==> src/rtl/ping_pong_pkg.sv <==
// Encodings and defaults shared by the ping-pong game blocks.
package ping_pong_pkg;

  localparam logic [1:0] ST_SERVE = 2'd0;
  localparam logic [1:0] ST_PLAY  = 2'd1;
  localparam logic [1:0] ST_DONE  = 2'd2;
  localparam logic [1:0] ST_POINT = 2'd3;

  localparam logic [1:0] WIN_NONE = 2'd0;
  localparam logic [1:0] WIN_P1   = 2'd1;
  localparam logic [1:0] WIN_P2   = 2'd2;
  localparam logic [1:0] WIN_TIE  = 2'd3;

  localparam int unsigned DEF_WIN_SCORE     = 7;
  localparam int unsigned DEF_MATCH_SECONDS = 60;

  // Result of a finished match from the two scores.
  function automatic logic [1:0] pick_winner(input logic [3:0] a, input logic [3:0] b);
    if (a > b) return WIN_P1;
    if (a < b) return WIN_P2;
    return WIN_TIE;
  endfunction

endpackage

==> src/rtl/button_press_sync.sv <==
// Two-flop synchroniser for an active-low button plus a press (falling-edge) detector.
module button_press_sync (
  input  logic clk,
  input  logic rst_n,
  input  logic pin,
  output logic press_c
);

  logic meta;
  logic sync;
  logic sync_d;

  always_ff @(posedge clk or negedge rst_n) begin
    if (!rst_n) begin
      meta   <= 1'b1;
      sync   <= 1'b1;
      sync_d <= 1'b1;
    end else begin
      meta   <= pin;
      sync   <= meta;
      sync_d <= sync;
    end
  end

  assign press_c = sync_d & ~sync;

endmodule

==> src/rtl/match_controller.sv <==
// Match sequencer: serve/play/point/done FSM, scores, serve ownership and countdown timer.
// Optional macro MATCH_AUTO_SERVE_EN: serve automatically after SERVE_TIMEOUT idle ticks.
module match_controller
  import ping_pong_pkg::*;
#(
  parameter int unsigned TICK_DIV      = 50000000,
  parameter int unsigned MATCH_SECONDS = DEF_MATCH_SECONDS,
  parameter int unsigned WIN_SCORE     = DEF_WIN_SCORE,
  parameter int unsigned PAUSE_TICKS   = 2,
  parameter int unsigned SERVE_TIMEOUT = 5
) (
  input  logic       clk,
  input  logic       reset,
  input  logic       p1l,
  input  logic       p1r,
  input  logic       p2l,
  input  logic       p2r,
  input  logic       ball_out_left,
  input  logic       ball_out_right,
  output logic [1:0] game_state,
  output logic       server,
  output logic       serve_go,
  output logic [3:0] p1_score,
  output logic [3:0] p2_score,
  output logic [5:0] time_cnt,
  output logic [1:0] winner
);

  localparam int unsigned TICK_W = (TICK_DIV > 1) ? $clog2(TICK_DIV) : 1;
  localparam int unsigned PH_MAX = (PAUSE_TICKS > SERVE_TIMEOUT) ? PAUSE_TICKS : SERVE_TIMEOUT;
  localparam int unsigned PH_W   = (PH_MAX > 1) ? $clog2(PH_MAX) : 1;

  logic [3:0]        press_c;
  logic [TICK_W-1:0] tick_cnt, tick_cnt_n;
  logic [PH_W-1:0]   phase_cnt, phase_cnt_n;
  logic [1:0]        state_n, winner_n;
  logic              server_n, go_n;
  logic [3:0]        p1_n, p2_n;
  logic [5:0]        time_n;
  logic              running_c, tick_c, serve_req_c, timeout_c;

  button_press_sync u_p1l (.clk(clk), .rst_n(reset), .pin(p1l), .press_c(press_c[0]));
  button_press_sync u_p1r (.clk(clk), .rst_n(reset), .pin(p1r), .press_c(press_c[1]));
  button_press_sync u_p2l (.clk(clk), .rst_n(reset), .pin(p2l), .press_c(press_c[2]));
  button_press_sync u_p2r (.clk(clk), .rst_n(reset), .pin(p2r), .press_c(press_c[3]));

`ifdef MATCH_AUTO_SERVE_EN
  assign running_c = (game_state != ST_DONE);
  assign timeout_c = tick_c && (game_state == ST_SERVE) &&
                     (phase_cnt == PH_W'(SERVE_TIMEOUT - 1));
`else
  assign running_c = (game_state == ST_PLAY) || (game_state == ST_POINT);
  assign timeout_c = 1'b0;
`endif

  assign tick_c      = running_c && (tick_cnt == TICK_W'(TICK_DIV - 1));
  assign serve_req_c = server ? (press_c[2] | press_c[3]) : (press_c[0] | press_c[1]);

  // Next-state and next-output logic.
  always_comb begin
    state_n  = game_state;
    server_n = server;
    go_n     = 1'b0;
    p1_n     = p1_score;
    p2_n     = p2_score;
    time_n   = time_cnt;
    winner_n = winner;

    case (game_state)
      ST_SERVE: begin
        if (serve_req_c || timeout_c) begin
          go_n    = 1'b1;
          state_n = ST_PLAY;
        end
      end
      ST_PLAY: begin
        if (tick_c && time_cnt != 6'd0) time_n = time_cnt - 6'd1;
        if (ball_out_right && !ball_out_left) begin
          if (p1_score < 4'(WIN_SCORE)) p1_n = p1_score + 4'd1;
          server_n = 1'b1;
          state_n  = (p1_n == 4'(WIN_SCORE)) ? ST_DONE : ST_POINT;
        end else if (ball_out_left && !ball_out_right) begin
          if (p2_score < 4'(WIN_SCORE)) p2_n = p2_score + 4'd1;
          server_n = 1'b0;
          state_n  = (p2_n == 4'(WIN_SCORE)) ? ST_DONE : ST_POINT;
        end
        // A simultaneous score is already in p1_n/p2_n before the time-out ends the match.
        if (tick_c && time_n == 6'd0) state_n = ST_DONE;
      end
      ST_POINT: begin
        if (tick_c && phase_cnt == PH_W'(PAUSE_TICKS - 1)) state_n = ST_SERVE;
      end
      default: ;
    endcase

    if (state_n == ST_DONE && game_state != ST_DONE) winner_n = pick_winner(p1_n, p2_n);

    if (!running_c || state_n != game_state || tick_c) tick_cnt_n = '0;
    else tick_cnt_n = tick_cnt + TICK_W'(1);

    // Ticks spent in SERVE/POINT; restarts on every state change.
    if (state_n != game_state) phase_cnt_n = '0;
    else if (tick_c && game_state != ST_PLAY) phase_cnt_n = phase_cnt + PH_W'(1);
    else phase_cnt_n = phase_cnt;
  end

  always_ff @(posedge clk or negedge reset) begin
    if (!reset) begin
      game_state <= ST_SERVE;
      server     <= 1'b0;
      serve_go   <= 1'b0;
      p1_score   <= 4'd0;
      p2_score   <= 4'd0;
      time_cnt   <= 6'(MATCH_SECONDS);
      winner     <= WIN_NONE;
      tick_cnt   <= '0;
      phase_cnt  <= '0;
    end else begin
      game_state <= state_n;
      server     <= server_n;
      serve_go   <= go_n;
      p1_score   <= p1_n;
      p2_score   <= p2_n;
      time_cnt   <= time_n;
      winner     <= winner_n;
      tick_cnt   <= tick_cnt_n;
      phase_cnt  <= phase_cnt_n;
    end
  end

endmodule

==> config.mk <==
export PLATFORM = ihp-sg13g2
export DESIGN_NAME = match_controller
export DESIGN_NICKNAME = d
export VERILOG_FILES = /design/src/rtl/ping_pong_pkg.sv /design/src/rtl/button_press_sync.sv /design/src/rtl/match_controller.sv
export SDC_FILE = /design/constraint.sdc
export NUM_CORES = 1
export LEC_CHECK = 0
export BUFFER_PORTS_ARGS = -buffer_cell sg13g2_buf_2
export CAP_MARGIN = 20
export CORE_AREA = 20 20 169 172
export CTS_BUF_LIST = sg13g2_buf_8
export DETAILED_ROUTE_END_ITERATION = 7
export DIE_AREA = 0 0 189 192
export MAX_ROUTING_LAYER = Metal4
export SYNTH_ARGS = -nofsm -noshare
export SYNTH_HDL_FRONTEND = slang
export SYNTH_SLANG_ARGS = --single-unit
==> constraint.sdc <==
create_clock -name clk -period 2.6 [get_ports clk]
set_input_delay 0.26 -clock clk [delete_from_list [all_inputs] [get_ports clk]]
set_output_delay 0.26 -clock clk [all_outputs]
set_load 0.05 [all_outputs]
# --- Word level (Yosys, flattened, before mapping) ---
# Cells that the tools add are included.
classes:
  n_addsub: 5
  n_lt_le_gt_ge: 4
  eq_ne: 10
  mux: 39
  bitwise: 10
  n_reduce_logical: 20
ops:
  columns: ["cell", "n"]
  rows:
  - ["$mux 4", 12]
  - ["$add 26x1->26 const B", 1]
  - ["$eq 26x26->1 const B", 1]
  - ["$mux 26", 1]
  - ["$mux 2", 9]
  - ["$mux 1", 12]
  - ["$mux 6", 2]
  - ["$add 4x1->4 const B", 2]
  - ["$eq 4x3->1 const B", 2]
  - ["$logic_and 1x1->1", 8]
  - ["$lt 4x3->1 const B", 2]
  - ["$logic_not 6->1", 1]
  - ["$mux 3", 2]
  - ["$pmux 2 s3", 1]
  - ["$reduce_bool 6->1", 1]
  - ["$sub 6x1->6 const B", 1]
  - ["$and 1x1->1", 4]
  - ["$eq 2x2->1 const B", 2]
  - ["$gt 4x4->1", 1]
  - ["$lt 4x4->1", 1]
  - ["$not 1->1", 4]
  - ["$reduce_bool 2->1", 2]
  - ["$add 3x1->3 const B", 1]
  - ["$eq 3x1->1 const B", 1]
  - ["other kinds (9)", 14]
totals:
  regBits: 61
  out_inout_bits: 20
  word_cells: 109

# --- Logic depth before layout (Yosys ltp) ---
depth:
  ltp_word: 18
  ltp_mapped: 8
  ltp_nobuf: 6

# --- Cells and area by module ---
# Synthesis repeated with hierarchy kept, for this count alone.
unflattened:
  hier_cells: 313
  area_unflattened_um2: 5379.5
modules_own_cells:
  columns: ["module", "n_inst", "cells_per_inst", "area_each_um2"]
  rows:
  - ["match_controller", 1, 293, 4719.0]
  - ["button_press_sync", 4, 5, 165.1]

# --- Worst setup path after synthesis ---
# OpenSTA, ideal clock, no wires.
synth_timing:
  path_type: "register to register"
  from: "register game_state[0]"
  to: "register winner[0]"
  t_arrival_ns: 1.377
  t_required_ns: 2.481
  path_slack_ns: 1.104
  stages_incl_launch_ff: 9
  cell_sequence: "dfrbpq_1 -> buf_2 -> nand2b_1 -> buf_1 -> nor3_1 -> a221oi_1 -> a221oi_1 -> nor4_1 -> or2_1"
synth_via:
  elab_chain_cells: 12
synth_lines:
  columns: ["item", "line", "text"]
  rows:
  - ["start, declared", "match_controller.sv:20", "output logic [1:0] game_state,"]
  - ["start signal, assigned", "match_controller.sv:119", "game_state <= state_n;"]
  - ["$eq 2x1->1 or $eq 2x2->1 (tied branches)", "match_controller.sv:52, match_controller.sv:69", null]
  - ["$logic_or 1x1->1", "match_controller.sv:52", "assign running_c = (game_state == ST_PLAY) || (game_state == ST_POINT);"]
  - ["$logic_and 1x1->1", "match_controller.sv:56", "assign tick_c = running_c && (tick_cnt == TICK_W'(TICK_DIV - 1));"]
  - ["$logic_and 1x1->1", "match_controller.sv:77", "if (tick_c && time_cnt != 6'd0) time_n = time_cnt - 6'd1;"]
  - ["$mux 6", "match_controller.sv:77", null]
  - ["$mux 6", "match_controller.sv:69", "case (game_state)"]
  - ["$logic_not 6->1", "match_controller.sv:88", "if (tick_c && time_n == 6'd0) state_n = ST_DONE;"]
  - ["$logic_and 1x1->1", "match_controller.sv:88", null]
  - ["$mux 2", "match_controller.sv:88", null]
  - ["$pmux 2 s3", "match_controller.sv:69", null]
  - ["$eq 2x2->1", "match_controller.sv:96", "if (state_n == ST_DONE && game_state != ST_DONE) winner_n = pick_winner(p1_n, p2_n);"]
  - ["$logic_and 1x1->1", "match_controller.sv:96", null]
  - ["end signal, assigned", "match_controller.sv:125", "winner <= winner_n;"]
  - ["end, declared", "match_controller.sv:26", "output logic [1:0] winner"]
# Parallel ways exist; a longest one is shown, timed or not. The select of a mux whose other input is x is not followed.
# A chain may end at the register's enable or synchronous reset.

# --- Final worst setup path ---
layout_timing:
  from: "register tick_cnt[0]"
  to: "register time_cnt[4]"
layout_via:
  elab_chain_cells: 5
layout_lines:
  columns: ["item", "line", "text"]
  rows:
  - ["start, declared", "match_controller.sv:34", "logic [TICK_W-1:0] tick_cnt, tick_cnt_n;"]
  - ["start signal, assigned", "match_controller.sv:126", "tick_cnt <= tick_cnt_n;"]
  - ["$eq 26x26->1", "match_controller.sv:56", null]
  - ["$logic_and 1x1->1", "match_controller.sv:56", null]
  - ["$logic_and 1x1->1", "match_controller.sv:77", null]
  - ["$mux 6", "match_controller.sv:77", null]
  - ["$mux 6", "match_controller.sv:69", null]
  - ["end signal, assigned", "match_controller.sv:114", "time_cnt <= 6'(MATCH_SECONDS);"]
  - ["end signal, assigned", "match_controller.sv:124", "time_cnt <= time_n;"]
  - ["end, declared", "match_controller.sv:25", "output logic [5:0] time_cnt,"]
# No other way between the ends. The select of a mux whose other input is x is not followed.

==> results.sh <==
export IMPL_reg2reg_slack_ps=820
export IMPL_tightest_slew_ps=428
export IMPL_dpl_cell_area_um2=5520
export IMPL_crit_slowest_cell="nand4_1"
export IMPL_drtPass1Iterations=4
export IMPL_crit_path_start_kind="flop"
export IMPL_p_per_area_nw_per_um2=337
export IMPL_synth_main_ff_cell="dfrbpq_1"
export IMPL_combPwrFrac_pct=1.7
export IMPL_endpoint_kind="flop"
export IMPL_violations="max-fanout violations"
export IMPL_core_um2=21900
export IMPL_n_antenna_cell=0
export IMPL_drv_fanout=1
export IMPL_final_min_clock_period_ps=1780
export IMPL_reg2reg_depth=7
export IMPL_status="complete, but fails checks"
export IMPL_htreeDepth=4
export IMPL_vias=2189
export IMPL_nets=362
export IMPL_grt_pass1_vias=2276
export IMPL_synth_area_leaders="dfrbpq_1 (55%), nor2_1 (5.4%), xnor2_1 (3.9%)"
export IMPL_hold_depth=2
export IMPL_path_max_fanout=8
export IMPL_cp_cell_sequence="nand4_1, nor4_2, nand3_1, buf_1, nor4_2, nand3b_1, mux2_1"
export IMPL_gp_congestion=0.613
export IMPL_chipWidth_um=189
export IMPL_drc=0
export IMPL_period_share_pct=68.5
export IMPL_clock_sinks=59
export IMPL_synth_seq_cells=59
export IMPL_multi_input_area_um2=2120
export IMPL_cts_root_buf="buf_8"
export IMPL_drt_iter0_markers=110
export IMPL_hold_class="primary input to flop"
export IMPL_p_int_w=0.00172
export IMPL_vdd_drop_max_v=0.00205
export IMPL_cp_startpoint="tick_cnt[0]"
export IMPL_max_stage_delay_ps=310
export IMPL_overflow=0
export IMPL_seqPwrFrac_pct=61.2
export IMPL_synth_largest_area_cell="dfrbpq_1"
export IMPL_setup_tns_ps=0
export IMPL_die_h_um=192
export IMPL_post_cts_setup_buffers=0
export IMPL_clk_pin_slew_ps=30
export IMPL_hold_viol=0
export IMPL_taps=0
export IMPL_nFillCells=1488
export IMPL_timing_rr_start="tick_cnt[0]"
export IMPL_drive_gt1_share_pct=12.9
export IMPL_setup_viol=0
export IMPL_slew_viol_final=0
export IMPL_synth_top_cell_area_share_pct=55.0
export IMPL_synth_warnings=1
export IMPL_p_leak_nw=1020
export IMPL_yosysMostFrequentCell="dfrbpq_1"
export IMPL_syn_to_final_growth_pct=13.3
export IMPL_vias_per_cell=6.13
export IMPL_synth_common_cells="dfrbpq_1 (59), nor2_1 (39), inv_1 (28)"
export IMPL_seq_area_um2=2890
export IMPL_design_area_um2=5950
export IMPL_syn_inst=303
export IMPL_syn_area_per_cell_um2=17.3
export IMPL_max_freq_mhz=561
export IMPL_max_slew_margin_rel_pct=82.9
export IMPL_clkPwrFrac_pct=37.1
export IMPL_rsz0062_at_grt="false"
export IMPL_dieArea_um2=36300
export IMPL_worstPathRequired_ps=2700
export IMPL_start_util_pct=24.0
export IMPL_ant_nets=0
export IMPL_maxCapViolations=0
export IMPL_grt_pass1_wl_um=14000
export IMPL_hold_slack_ps=144
export IMPL_placementRows=39
export IMPL_synth_area_um2=5250
export IMPL_wl_metal2_um=4890
export IMPL_crit_top_cell="nor4_2"
export IMPL_wl_metal4_um=68
export IMPL_numCtsBuffers=17
export IMPL_cts_hold_buf=0
export IMPL_cts_tree="built"
export IMPL_hold_start="p1r"
export IMPL_hpwl_um=6530
export IMPL_grt_max_degree=17
export IMPL_p_switching_w=0.000291
export IMPL_clock_latency_ps=220
export IMPL_drt_wl_total_um=8680
export IMPL_seq_area_frac_synth_pct=55.0
export IMPL_wl_metal3_um=3730
export IMPL_routedWlPerCell_um=24.3
export IMPL_grt_total_usage_pct=4.70
export IMPL_swShare_pct=14.5
export IMPL_cts_resized=0
export IMPL_fin_util_pct=27.1
export IMPL_cp_data_arrival_time_ps=1890
export IMPL_total_power_w=0.00201
export IMPL_ios=28
export IMPL_synth_cell_types=30
export IMPL_antenna_found_initial=0
export IMPL_clock_skew_ps=5.94
export IMPL_numPortBuffers=25
export IMPL_cts_max_path_buffers=2
export IMPL_worstSetupPathType="flop to flop"
[path summary, 6_finish.rpt]
kind	endpoint
max	time_cnt[4]
min	u_p1r.meta
max reg2reg	time_cnt[4]
min reg2reg	u_p1l.sync
max in group asynchronous	tick_cnt[3]
min in group asynchronous	p1_score[0]
[power by group through the flow]
stage          Combinational, W  Sequential, W  Clock [W]
6_report              0.0000346        0.00123   0.000744
5_1_grt               0.0000388        0.00123   0.000797
4_1_cts               0.0000353        0.00123   0.000758
3_5_place_dp          0.0000352        0.00124          0
3_3_place_gp          0.0000346        0.00124          0
2_1_floorplan         0.0000117        0.00124          0
[critical path, delay by kind of cell, from the launching register on]
family	cells	cell delay, ps
flops	1	220
buf+inv	1	190
simple gates	5	1110
mux	1	150
[layout by cell type (no fill, tap or decap), types with 4 or more instances in the layout]
cell type | netlist | layout
buf_1 | 9 | 16
buf_8 | 0 | 17
xnor2_1 | 14 | 14
nand2b_1 | 6 | 6
buf_2 | 1 | 26
dfrbpq_1 | 59 | 59
nand2_1 | 18 | 18
a21o_1 | 9 | 9
nand4_1 | 11 | 11
nor3_1 | 10 | 10
xor2_1 | 14 | 14
or2_1 | 4 | 4
a221oi_1 | 7 | 7
nand3_1 | 12 | 12
nor4_1 | 5 | 5
a21oi_1 | 12 | 12
inv_1 | 28 | 33
o21ai_1 | 13 | 13
and2_1 | 6 | 6
nor2_1 | 39 | 39
nor2b_1 | 5 | 5
[cell type report]
cell class,count,share of cell area [%]
Inverter,28,2.56
Multi-Input combinational cell,204,35.5
Tie cell,2,0.244
Clock inverter,5,0.457
Timing Repair Buffer,42,5.91
Sequential cell,59,48.6
Clock buffer,17,6.74
[layer usage]
layer,track usage (%),share of wire (%)
Metal2,8.45,56
Metal3,5.43,43
Metal4,0,0.78
Metal5,-,0
[state kept, by name, indices dropped and copies added (netlist names), 2 cells and up]
| register | flops |
|---|---|
| game_state | 2 |
| time_cnt | 6 |
| p2_score | 3 |
| winner | 2 |
| tick_cnt | 26 |
| phase_cnt | 3 |
| p1_score | 3 |
[logic make-up (layout without fill, tap and decap cells)]
| family | count (synthesis) | in the layout | share of synthesized area (%) |
|---|---|---|---|
| compound gates | 44 | 44 | 9.04 |
| flops | 59 | 59 | 55.0 |
| other cells | 1 | 2 | 0.138 |
| mux | 3 | 3 | 1.04 |
| buf+inv | 39 | 92 | 4.59 |
| simple gates | 129 | 129 | 22.4 |
| xor+xnor | 28 | 28 | 7.73 |
[per-stage QoR]
stage | setup WS (ps) | cells
4_1_cts | 816 | 357
2_1_floorplan | 1100 | 304
5_1_grt | 642 | 357
3_5_place_dp | 824 | 335
3_3_place_gp | 936 | 335
6_report | 819 | 357
Power figures use the tool's default switching activity.
